`src/rtl/alu_op_sequencer.sv`:
```
// Sequential front end for the combinational ALU: registers operands/select, waits SETTLE cycles,
// captures result/flags and returns them on a valid/ready response. Optional macro: ALU_STICKY_FLAGS_EN.
module alu_op_sequencer #(
  parameter int unsigned WIDTH  = 32,
  parameter int unsigned SETTLE = 1,
  parameter int unsigned TAG_W  = 4
) (
  input  logic             clk,
  input  logic             rst,
  input  logic             req_valid,
  output logic             req_ready,
  input  logic [WIDTH-1:0] req_a,
  input  logic [WIDTH-1:0] req_b,
  input  logic [2:0]       req_sel,
  input  logic [TAG_W-1:0] req_tag,
  output logic [WIDTH-1:0] alu_a,
  output logic [WIDTH-1:0] alu_b,
  output logic [2:0]       alu_sel,
  input  logic [WIDTH-1:0] alu_result,
  input  logic [3:0]       alu_flag,
  output logic             rsp_valid,
  input  logic             rsp_ready,
  output logic [WIDTH-1:0] rsp_result,
  output logic [3:0]       rsp_flag,
  output logic [TAG_W-1:0] rsp_tag,
  output logic             rsp_err
`ifdef ALU_STICKY_FLAGS_EN
  ,
  input  logic             sticky_clr,
  output logic [3:0]       sticky_flag
`endif
);

  typedef enum logic [1:0] {IDLE, DRIVE, RESP} state_t;

  localparam logic [3:0] CNT_LOAD = 4'(SETTLE - 1);

  state_t           state;
  logic [3:0]       cnt;
  logic [TAG_W-1:0] tag_q;
  logic             sel_illegal;

  always_comb begin
    req_ready   = (state == IDLE);
    sel_illegal = (req_sel[2:1] == 2'b11);
  end

  always_ff @(posedge clk) begin
    if (rst) begin
      state      <= IDLE;
      cnt        <= '0;
      tag_q      <= '0;
      alu_a      <= '0;
      alu_b      <= '0;
      alu_sel    <= '0;
      rsp_valid  <= 1'b0;
      rsp_result <= '0;
      rsp_flag   <= '0;
      rsp_tag    <= '0;
      rsp_err    <= 1'b0;
    end else begin
      case (state)
        IDLE: begin
          if (req_valid) begin
            if (sel_illegal) begin
              // Illegal ops never touch the ALU; answer immediately with an error.
              rsp_err    <= 1'b1;
              rsp_result <= '0;
              rsp_flag   <= '0;
              rsp_tag    <= req_tag;
              rsp_valid  <= 1'b1;
              state      <= RESP;
            end else begin
              alu_a   <= req_a;
              alu_b   <= req_b;
              alu_sel <= req_sel;
              tag_q   <= req_tag;
              cnt     <= CNT_LOAD;
              state   <= DRIVE;
            end
          end
        end
        DRIVE: begin
          if (cnt == '0) begin
            rsp_result <= alu_result;
            rsp_flag   <= alu_flag;
            rsp_tag    <= tag_q;
            rsp_err    <= 1'b0;
            rsp_valid  <= 1'b1;
            state      <= RESP;
          end else begin
            cnt <= cnt - 4'd1;
          end
        end
        RESP: begin
          if (rsp_ready) begin
            rsp_valid <= 1'b0;
            state     <= IDLE;
          end
        end
        default: state <= IDLE;
      endcase
    end
  end

`ifdef ALU_STICKY_FLAGS_EN
  always_ff @(posedge clk) begin
    if (rst || sticky_clr) begin
      sticky_flag <= '0;
    end else if (state == DRIVE && cnt == '0) begin
      sticky_flag <= sticky_flag | alu_flag;
    end
  end
`endif

endmodule
```
`config.mk`:
```
export PLATFORM = asap7
export DESIGN_NAME = alu_op_sequencer
export DESIGN_NICKNAME = d
export VERILOG_FILES = /design/src/rtl/alu_op_sequencer.sv
export SDC_FILE = /design/constraint.sdc
export NUM_CORES = 1
export LEC_CHECK = 0
export ABC_AREA = 1
export BUFFER_PORTS_ARGS = -buffer_cell BUFx2_ASAP7_75t_R
export CORE_UTILIZATION = 44
export CORNER = WC
export DETAILED_ROUTE_END_ITERATION = 6
export PLACE_DENSITY = 0.74
export SLEW_MARGIN = 20
export SYNTH_ARGS = -nofsm -noshare
export SYNTH_HDL_FRONTEND = slang
export SYNTH_SLANG_ARGS = --single-unit
```
`constraint.sdc`:
```
# times in ps, capacitances in fF
create_clock -name clk -period 350 [get_ports clk]
set_clock_uncertainty 20 [all_clocks]
set_input_delay 70 -clock clk [delete_from_list [all_inputs] [get_ports clk]]
set_output_delay 70 -clock clk [all_outputs]
set_load 3 [all_outputs]
```
==> results.md, run 1 <==
* DRC viols at 0
* Slowest CP cell: DFFHQNx2
* Final Core Density at 74.6%
* Crit. Startpoint: state[1]
* CP delay by family, top: flip-flops
* WHS at a little over 10 ps
* Skew-Pair Late Insertion Delay at 122 ps
* Share of layout cells above drive strength 1 at 56.4%
* CTS max path bufs at 2
* Element type at the critical path start: flop
* Status: finished, violations left
* Fin cells at between 1000 and 1500
* Leakage power total at 2080 nW
* Core Area at a little under 200 um^2
* Post-Route WL at 2710 um
* Yosys warns at 1
* Synthesized area at around 87 um^2
* Buf/Inv on CP at 3
* Post-Route Setup TNS at -5737 ps
* First-pass GRT wire length at 4040 um
* MaxCap Viol Count at 0
* Post-synth top cells: AOI21x1 (120), OAI21x1 (120), DFFHQNx1 (119)
* First-pass DRT Iterations at 5
* Dpl hpwl at 1440 um
* Hold Path Class: input pin to flop
* CTS Sinks at between 100 and 150
* Top_reg_cell synth: DFFHQNx1
* Measured slew at the worst slew-check pin at 124 ps
* Clock-pin slew on the worst setup and hold paths at 25 ps
* Setup violators final at 173
* HP Start: req_a[12]
* M3 wire len at 1400 um
* Critical path, cell by cell: NAND2x2 > INVx3 > BUFx6f > BUFx6f
* Area leader, netlist: DFFHQNx1
* Period Utilization, post-route at 117%
* WP data arrival at 320 ps
* TritonCTS clock tree: done
* RSZ-0062 raised after global routing: true
* Post-synthesis register bit count at approximately 120
* Syn Nets at 757
* Tot GR Track Use at 12.2%
* Placed cell count at between 900 and 1000
* Failing checks: negative setup slack
* Power per Cell Area at 6960 nW/um^2
* Vias in the first global route at 8168
* Crit Path Max Fanout at 2
* Wire length per cell at 2.02 um
* Max Used Layer: M5
* CP dominant cell by count: BUFx6f
* Site row count at a little over 50
* Slew headroom at 61.3%
* PortBufs at 220
* TritonCTS buffer count at 17
* Max incr delay on CP at 102 ps
* Global route overflow at 0
* Post-route cell area at approximately 140 um^2
* Fin. Hold Viols at 0
* RR Startpoint: state[1]
* Synth cell types at 22
* WL M2 at 836 um
* Antenna Cells at 0
* Tmin final at 410 ps
* Crit. End Element: output pin
* Io pins at 221
* Via/cell ratio at 6.27
* Fin worst setup slack at -59.8 ps
* Layout Area Growth over Synthesis at 64.8%
* Post-route ant nets at 0
* Crit path required time at about 260 ps
* Ranking of synthesized cells by area: DFFHQNx1 (40%), AOI21x1 (16%), OAI21x1 (16%), NAND3x1 (9.0%), INVx1 (5.9%)
* DIE AREA at 259 um^2
* FF-to-FF setup slack at -57 ps
* WL M4 at 345 um
* Post-synthesis average cell area at around 0.14 um^2
* RD Place Congestion at around 0.57
* First DRT Iteration DRCs at 96
* FMAX at between 2000 and 2500 MHz
* CTS H-tree lvls at 4
* VDD IR max at 3.27 mV
* Cells after synthesis at 646
* Kind of critical path: flop to output pin
* Initial core utilization at a little under half
* Post-Place Cell Area at 108 um^2
* Largest net degree at the start of global routing at 34
* DR vias at between 8000 and 9000
* Asr flop ratio synth at 0%
* Root buffer cell: BUFx4
* Post-synth top area share at 39.7%
* Die width at 16.1 um
* Die Y at around 16 um
* Fin. max-slew vios at 0
* Seq/Total Area, Yosys at 39.7%
* Final nets at 1334
per-stage QoR:
| step | setup WS, ps | total power, mW |
|---|---|---|
| after detailed placement | -28.6 | 0.575 |
| after floorplan | -8.99 | 0.514 |
| final | -59.8 | 1.00 |
| after global placement | -29.2 | 0.575 |
| after CTS | -64.5 | 0.987 |
| after global routing | -73.1 | 1.03 |
layer usage:
layer | global-route usage (%) | vias to the layer above
M1 | - | 3255
M2 | 23.3 | 4377
M3 | 25.9 | 630
M4 | 6.04 | 126
M5 | 3.88 | 0
M6 | 0 | 0
M7 | 0 | -
area by class of cell:
class | count | area, um^2
Multi-Input combinational cell | 349 | 41.6
Clock inverter | 15 | 1.90
Sequential cell | 119 | 34.7
Clock buffer | 17 | 3.37
Tap cell | 102 | 2.97
Fill cell | 778 | 49.2
Timing Repair Buffer | 614 | 53.6
Inverter | 122 | 6.01
final timing paths:
check                                   to  cells after the start
worst max-delay path             req_ready                      4
worst min-delay path             alu_a[12]                      5
worst max register to register  rsp_tag[1]                      9
worst min register to register   alu_b[26]                      1
placed cells by master (no fill, tap or decap), drive strengths merged:
| master | Yosys | final |
|---|---|---|
| NAND2 | 13 | 13 |
| AOI211 | 1 | 1 |
| CKINVDC | 0 | 2 |
| NOR2 | 3 | 3 |
| AND2 | 3 | 3 |
| INV | 122 | 135 |
| OAI21 | 120 | 120 |
| BUF | 56 | 631 |
| DFFHQN | 119 | 119 |
| OA21 | 4 | 4 |
| AOI21 | 120 | 120 |
| AND3 | 36 | 36 |
| NAND3 | 49 | 49 |
power by group:
part / internal [mW] / total (mW) / switching [mW]
combinational: 0.149 / 0.302 / 0.151
sequential: 0.351 / 0.365 / 0.0142
clock: 0.178 / 0.337 / 0.159
total: 0.678 / 1.00 / 0.324
sequential cells by signal (all words and copies together), names as in the netlist:
name        count
alu_a          32
alu_b          32
alu_sel         3
cnt             4
rsp_err         1
rsp_flag        4
rsp_result     32
rsp_tag         4
rsp_valid       1
state           2
tag_q           4
cell families after synthesis:
group	synth area share, %
AOI/OAI and AO/OA	32.7
buffers and inverters	12.9
DFF	39.7
and+or+nand+nor	14.8
worst reg2reg max path, stage delays in order, from the launching register on:
cell      delay, ps
DFFHQNx2        102
BUFx2            48
INVx4            15
NOR2x2           21
OAI21x1          34
BUFx6f           44
BUFx3            24
BUFx2            35
NAND3x1          20
AOI21x1          18
what timing repair did:
action | CTS | global route
endpoints found under the setup margin | 229 | 229
hold buffers | 177 | 0
hold endpoints to repair | 115 | 0
resized for setup | 217 | 8
setup buffers | 117 | 20
cloned | 10 | 0
pin swaps | 3 | 1
Note: power is estimated with default switching activity, not from simulation.
==> run 2, diff against run 1 <==
--- a/config.mk
+++ b/config.mk
@@ -5,12 +5,13 @@
 export SDC_FILE = /design/constraint.sdc
 export NUM_CORES = 1
 export LEC_CHECK = 0
-export ABC_AREA = 1
+export ABC_AREA = 0
 export BUFFER_PORTS_ARGS = -buffer_cell BUFx2_ASAP7_75t_R
+export CAP_MARGIN = 15
 export CORE_UTILIZATION = 44
 export CORNER = WC
 export DETAILED_ROUTE_END_ITERATION = 6
-export PLACE_DENSITY = 0.74
+export PLACE_DENSITY = 0.75
 export SLEW_MARGIN = 20
 export SYNTH_ARGS = -nofsm -noshare
 export SYNTH_HDL_FRONTEND = slang
==> results.md, run 2 <==
* Status: finished, violations left (unchanged)
* Failing checks: negative setup slack (unchanged)
* Vias in the first global route at 6721 (was 8168)
* CTS H-tree lvls at 4 (unchanged)
* RD Place Congestion at 0.564 (was 0.566)
* Post-synth top area share at 42.8% (was 39.7%)
* Fin. Hold Viols at 0 (unchanged)
* FMAX at 2420 MHz (was 2440 MHz)
* First DRT Iteration DRCs at 166 (was 96)
* Fin. max-slew vios at 0 (unchanged)
* Regs by FF count: alu_a: 32 flops, alu_b: 32 flops, rsp_result: 32 flops (unchanged)
* Measured slew at the worst slew-check pin at 92.0 ps (was 124 ps)
* Switching fraction of total power at 25.9% (was 32.2%)
* Layout Area Growth over Synthesis at 50.6% (was 64.8%)
* Period Utilization, post-route at 118% (was 117%)
* Net switching power at 0.253 mW (was 0.324 mW)
* First-pass GRT wire length at 3260 um (was 4040 um)
* CTS max path bufs at 2 (unchanged)
* Tmin final at 413 ps (was 410 ps)
* Top_reg_cell synth: DFFHQNx1 (unchanged)
* Comb pwr share at 26.2% (was 30.1%)
* WL M2 at 780 um (was 836 um)
* Power per Cell Area at 8000 nW/um^2 (was 6960 nW/um^2)
* M4 usage at 4.96% (was 6.04%)
* Design Power at 0.977 mW (was 1.00 mW)
* Area leader, netlist: DFFHQNx1 (unchanged)
* Slew headroom at 71.2% (was 61.3%)
* DIE AREA at 243 um^2 (was 259 um^2)
* RSZ-0062 raised after global routing: true (unchanged)
* Yosys warns at 1 (unchanged)
* Element type at the critical path start: flop (unchanged)
* Clock-pin slew on the worst setup and hold paths at 22 ps (was 25 ps)
* WL M4 at 298 um (was 345 um)
* DR vias at 7753 (was 8388)
* GR Util M2 at 21.8% (was 23.3%)
* Global route overflow at 0 (unchanged)
* Io pins at 221 (unchanged)
* Setup violators final at 79 (was 173)
* DRC viols at 0 (unchanged)
* Core Area at 179 um^2 (was 193 um^2)
* Seq/Total Area, Yosys at 42.8% (was 39.7%)
* TritonCTS buffer count at 17 (unchanged)
* Most frequent cell after synthesis: DFFHQNx1
* Leakage power total at 1770 nW (was 2080 nW)
* Crit. End Element: output pin (unchanged)
* Commonest non-fill, non-tap cell in the layout: BUFx2 (unchanged)
* M3 wire len at 1200 um (was 1400 um)
* Syn Nets at 782 (was 757)
* Die Y at 15.6 um (was 16.1 um)
* Post-route ant nets at 0 (unchanged)
* MaxCap Viol Count at 0 (unchanged)
* Largest net degree at the start of global routing at 40 (was 34)
* TritonCTS clock tree: done (unchanged)
* Post-synthesis register bit count at 119 (unchanged)
* Die width at 15.6 um (was 16.1 um)
* Grt peak-use layer: M2 (was M3)
* Asr flop ratio synth at 0% (unchanged)
* Synth cell types at 30 (was 22)
* Kind of critical path: flop to output pin (unchanged)
* First-pass DRT Iterations at 4 (was 5)
* Post-Route Setup TNS at -2387 ps (was -5737 ps)
* Crit Path Max Fanout at 2 (unchanged)
* Antenna Cells at 0 (unchanged)
* Post-synthesis average cell area at 0.121 um^2 (was 0.135 um^2)
* Hold Path Class: input pin to flop (unchanged)
* Final Core Density at 68.4% (was 74.6%)
* Wire length per cell at 1.98 um (was 2.02 um)
* Share of layout cells above drive strength 1 at 60.2% (was 56.4%)
* CTS Sinks at 119 (unchanged)
* Synthesized area at 81.1 um^2 (was 87.5 um^2)
* Ranking of synthesized cells by area: DFFHQNx1 (43%), AO21x1 (13%), OA211x2 (12%), BUFx2 (6.5%), INVx1 (6.3%) (was DFFHQNx1 (40%), AOI21x1 (16%), OAI21x1 (16%), NAND3x1 (9.0%), INVx1 (5.9%))
* Commonest non-fill, non-tap cells in the layout: BUFx2 (379), BUFx3 (122), DFFHQNx1 (119), AO21x1 (117), INVx1 (115) (was BUFx2 (432), OAI21x1 (120), AOI21x1 (120), DFFHQNx1 (118), BUFx3 (109))
* PortBufs at 220 (unchanged)
* VDD IR max at 3.39 mV (was 3.27 mV)
* Root buffer cell: BUFx4 (unchanged)
* WP data arrival at 323 ps (was 320 ps)
* Dpl hpwl at 1300 um (was 1440 um)
* Flop pwr share at 37.2% (was 36.4%)
* Crit path required time at 260 ps (about the same)
* Post-synth top cells: DFFHQNx1 (119), AO21x1 (117), INVx1 (117) (was AOI21x1 (120), OAI21x1 (120), DFFHQNx1 (119))
* Final nets at 1207 (was 1334)
* Site row count at 49 (was 51)
* Cells after synthesis at 671 (was 646)
* Clock Power Share at 36.6% (was 33.6%)
* Fin worst setup slack at -63.0 ps (was -59.8 ps)
* Post-Route WL at 2390 um (was 2710 um)
* Tot GR Track Use at 10.3% (was 12.2%)
* Initial core utilization at 45.4% (was 45.2%)
* Total internal power at 0.722 mW (was 0.678 mW)
* M3 usage at 20.2% (was 25.9%)
* Via/cell ratio at 6.42 (was 6.27)
* Skew-Pair Late Insertion Delay at 122 ps (about the same)
## run 2: cell count changes after synthesis, moves of 6 or more
cell	delta
AO21x1	+117
NAND3x1	-49
BUFx2	+57
NOR2x1	+37
NAND2x1	-6
OA211x2	+82
AND4x1	+36
OAI21x1	-119
AOI21x1	-118
AND3x1	-32
BUFx3	+29
BUFx6f	-8
## run 2: logic make-up (layout without fill, tap and decap cells)
kind of cell | after synthesis | in the layout | synth area share, %
DFF | 119 | 119 | 42.8
AOI/OAI and AO/OA | 208 | 208 | 25.8
and+or+nand+nor | 98 | 102 | 11.7
buffers and inverters | 246 | 680 | 19.7
## run 2: path summary, 6_finish.rpt
check	cells after the start	from	endpoint	slack, ps
max	4	state[0]	req_ready	-63
min	4	alu_result[21]	rsp_result[21]	3
max reg2reg	8	state[1]	rsp_tag[0]	-59
min reg2reg	2	rsp_result[28]	rsp_result[28]	90
## run 2: cell type report
cell class / count / area (um^2)
tap: 98 / 2.86
multi-input combinational: 310 / 31.2
clock buffer: 28 / 5.02
clock inverter: 4 / 0.292
sequential: 119 / 34.7
fill: 733 / 56.5
inverter: 118 / 5.23
timing repair buffer: 530 / 42.8
## run 2: per-stage QoR
step / hold WS (ps) / setup WS (ps) / std cells / cell area, um^2
6_report: 3.26 / -63.0 / 1207 / 122
3_5_place_dp: 76.0 / -10.4 / 898 / 93.2
4_1_cts: 0.307 / -61.5 / 1088 / 112
5_1_grt: -2.16 / -77.1 / 1207 / 122
2_1_floorplan: 73.1 / -32.5 / 671 / 81.4
3_3_place_gp: 76.7 / -5.54 / 898 / 93.2
## run 2: critical path: stages, from the launching register on
cell and delay [ps]:
DFFHQNx1 82, BUFx3 38, BUFx6f 26, AND2x4 28
BUFx6f 27
## run 2: layer usage
metal | vias to the layer above | part of all wire, %
M1 | 3011 | -
M2 | 3941 | 33
M3 | 653 | 50
M4 | 148 | 12
M5 | 0 | 4.8
M6 | 0 | 0
M7 | - | 0
## run 2: power groups by stage
stage               sequential (mW)  combinational (mW)  clock (mW)
global placement              0.374               0.186           0
detailed placement            0.374               0.187           0
finish                        0.364               0.255       0.358
global route                  0.364               0.265       0.371
CTS                           0.363               0.219       0.359
floorplan                     0.374               0.157           0
## run 2: timing repair
action	in CTS	in global routing
setup buffers	43	50
gates resized for setup	77	78
hold buffers	110	64
endpoints found under the setup margin	113	229
gates cloned	5	5
pin swaps	1	6
hold endpoints to repair	111	64
==> run 3, diff against run 2 <==
--- a/config.mk
+++ b/config.mk
@@ -5,13 +5,13 @@
 export SDC_FILE = /design/constraint.sdc
 export NUM_CORES = 1
 export LEC_CHECK = 0
-export ABC_AREA = 0
+export ABC_AREA = 1
 export BUFFER_PORTS_ARGS = -buffer_cell BUFx2_ASAP7_75t_R
 export CAP_MARGIN = 15
 export CORE_UTILIZATION = 44
 export CORNER = WC
 export DETAILED_ROUTE_END_ITERATION = 6
-export PLACE_DENSITY = 0.75
+export PLACE_DENSITY_LB_ADDON = 0.15
 export SLEW_MARGIN = 20
 export SYNTH_ARGS = -nofsm -noshare
 export SYNTH_HDL_FRONTEND = slang
==> results.md, run 3 (synthesis gave the netlist of run 1 again) <==
* Status: finished, violations left (unchanged)
* Failing checks: negative setup slack (unchanged)
* Worst Hold End: state[1] (was rsp_result[21])
* RSZ-0062 raised after global routing: true (unchanged)
* Tot GR Track Use at 10.7% (was 10.3%)
* Die width at 16.1 um (was 15.6 um)
* DRC viols at 0 (unchanged)
* Share of layout cells above drive strength 1 at 56.4% (was 60.2%)
* RR Startpoint: state[1] (unchanged)
* Element type at the critical path start: flop (unchanged)
* DR vias at 8013 (was 7753)
* Reg2reg path depth at 10 (was 8)
* FMAX at 2380 MHz (was 2420 MHz)
* Final Core Density at 74.9% (was 68.4%)
* PortBufs at 220 (unchanged)
* Commonest non-fill, non-tap cell in the layout: BUFx2 (unchanged)
* Fin. Hold Viols at 0 (unchanged)
* Clock-pin slew on the worst setup and hold paths at 22 ps (about the same)
* Post-route ant nets at 0 (unchanged)
* CTS max path bufs at 2 (unchanged)
* HP Start: rsp_ready (was alu_result[21])
* Crit. End Element: flop (was output pin)
* RD Place Congestion at 0.568 (was 0.564)
* TritonCTS clock tree: done (unchanged)
* VDD IR max at 3.39 mV (about the same)
* First-pass GRT wire length at 3630 um (was 3260 um)
* Die Y at 16.1 um (was 15.6 um)
* Final nets at 1311 (was 1207)
* Post-Route WL at 2410 um (was 2390 um)
* CTS Sinks at 119 (unchanged)
* Kind of critical path: flop to flop (was flop to output pin)
* Crit path required time at 429 ps (was 260 ps)
* Via/cell ratio at 6.09 (was 6.42)
* WL M2 at 787 um (was 780 um)
* Worst hold stages at 5 (was 4)
* Vias in the first global route at 7774 (was 6721)
* Power per Cell Area at 7580 nW/um^2 (was 8000 nW/um^2)
* Site row count at 51 (was 49)
* Wire length per cell at 1.83 um (was 1.98 um)
* Period Utilization, post-route at 120% (was 118%)
* FF-to-FF End: alu_a[11] (was rsp_tag[0])
* Layout Area Growth over Synthesis at 65.5% (was 50.6%)
* Largest net degree at the start of global routing at 52 (was 40)
* Measured slew at the worst slew-check pin at 170 ps (was 92.0 ps)
* MaxCap Viol Count at 0 (unchanged)
* Root buffer cell: BUFx4 (unchanged)
* First DRT Iteration DRCs at 111 (was 166)
* WL M4 at 241 um (was 298 um)
* FF-to-FF setup slack at -70 ps (was -59 ps)
* Hold Path Class: input pin to flop (unchanged)
* Initial core utilization at 45.2% (was 45.4%)
* Commonest non-fill, non-tap cells in the layout: BUFx2 (423), OAI21x1 (120), AOI21x1 (120), DFFHQNx1 (118), BUFx3 (77) (was BUFx2 (379), BUFx3 (122), DFFHQNx1 (119), AO21x1 (117), INVx1 (115))
* Dpl hpwl at 1530 um (was 1300 um)
* CTS H-tree lvls at 4 (unchanged)
* Slew headroom at 46.8% (was 71.2%)
* Core Area at 193 um^2 (was 179 um^2)
* TritonCTS buffer count at 17 (unchanged)
* Number of fill cells in the layout at 865 (was 733)
* Antenna Cells at 0 (unchanged)
* M3 wire len at 1270 um (was 1200 um)
* Tmin final at 420 ps (was 413 ps)
* Skew-Pair Late Insertion Delay at 122 ps (about the same)
* Io pins at 221 (unchanged)
* Fin. max-slew vios at 0 (unchanged)
* Fin worst setup slack at -70.1 ps (was -63.0 ps)
* Regs by FF count: alu_a: 32 flops, alu_b: 32 flops, rsp_result: 32 flops (unchanged)
* Crit Path Max Fanout at 8 (was 2)
* Leakage power total at 2150 nW (was 1770 nW)
* DIE AREA at 259 um^2 (was 243 um^2)
* Design Power at 1.10 mW (was 0.977 mW)
* Global route overflow at 0 (unchanged)
* Setup violators final at 155 (was 79)
* Max Used Layer: M5 (unchanged)
* WP data arrival at 499 ps (was 323 ps)
* First-pass DRT Iterations at 4 (unchanged)
run 3: cell types whose count changed in the layout (fill, tap and decap cells not counted), sizes merged, moves of 37 or more:
| cell | change |
|---|---|
| OA211 | -82 |
| NAND3 | +49 |
| BUF | +57 |
| AOI21 | +118 |
| OAI21 | +119 |
| AND4 | -37 |
| AO21 | -118 |
run 3: metal layers:
layer | track usage, % | vias up
M1 | - | 3208
M2 | 20.4 | 4223
M3 | 22.4 | 446
M4 | 5.47 | 136
M5 | 4.13 | 0
M6 | 0 | 0
M7 | 0 | -
run 3: timing repair:
action / in CTS / in global routing
hold buffers: 179 / 0
setup buffers: 18 / 95
setup endpoints to repair: 228 / 229
endpoints found under the hold margin: 112 / 0
gates resized for setup: 103 / 164
pin swaps: 35 / 7
cloned: 13 / 0
run 3: worst max-delay path: stages, from the launching register on:
cell      delay [ps]
DFFHQNx2         101
NAND2x2           34
INVx3             15
BUFx2             31
BUFx6f            26
NAND3x2           25
BUFx6f            46
BUFx6f            31
BUFx12f           24
OAI21x1           18
AOI21x1           23
run 3: layout make-up:
type / instances / area (um^2) / share of cell area (%)
multi-input combinational: 349 / 41.7 / 28.8
inverter: 122 / 6.14 / 4.24
sequential: 119 / 34.7 / 24.0
clock buffer: 24 / 5.96 / 4.12
clock inverter: 8 / 0.729 / 0.503
timing repair buffer: 591 / 52.6 / 36.3
tap: 102 / 2.97 / 2.05
run 3: worst max path at each step:
| stage | startpoint | slack [ps] | endpoint | depth (start not counted) |
|---|---|---|---|---|
| floorplan | state[0] | -9 | alu_b[10] | 8 |
| global placement | state[1] | -38 | rsp_result[24] | 6 |
| detailed placement | state[1] | -47 | rsp_result[22] | 6 |
| CTS | state[1] | -67 | req_ready | 4 |
| global route | state[1] | -79 | req_ready | 4 |
| finish | state[1] | -70 | alu_a[11] | 10 |
run 3: power by group:
part	switching [mW]	internal, mW
logic	0.145	0.144
clock network	0.145	0.298
registers	0.0133	0.351
total	0.303	0.793
run 3: per-stage QoR:
| step | instances | hold WS [ps] | worst slack, ps | setup TNS (ps) | cell area [um^2] |
|---|---|---|---|---|---|
| global route | 1315 | 5.70 | -78.5 | -8691 | 145 |
| global placement | 978 | 57.5 | -37.9 | -3449 | 107 |
| finish | 1315 | 11.6 | -70.1 | -6394 | 145 |
| floorplan | 646 | 55.5 | -8.99 | -885 | 87.7 |
| CTS | 1220 | 7.88 | -66.7 | -7521 | 133 |
| detailed placement | 978 | 58.0 | -46.8 | -3833 | 107 |
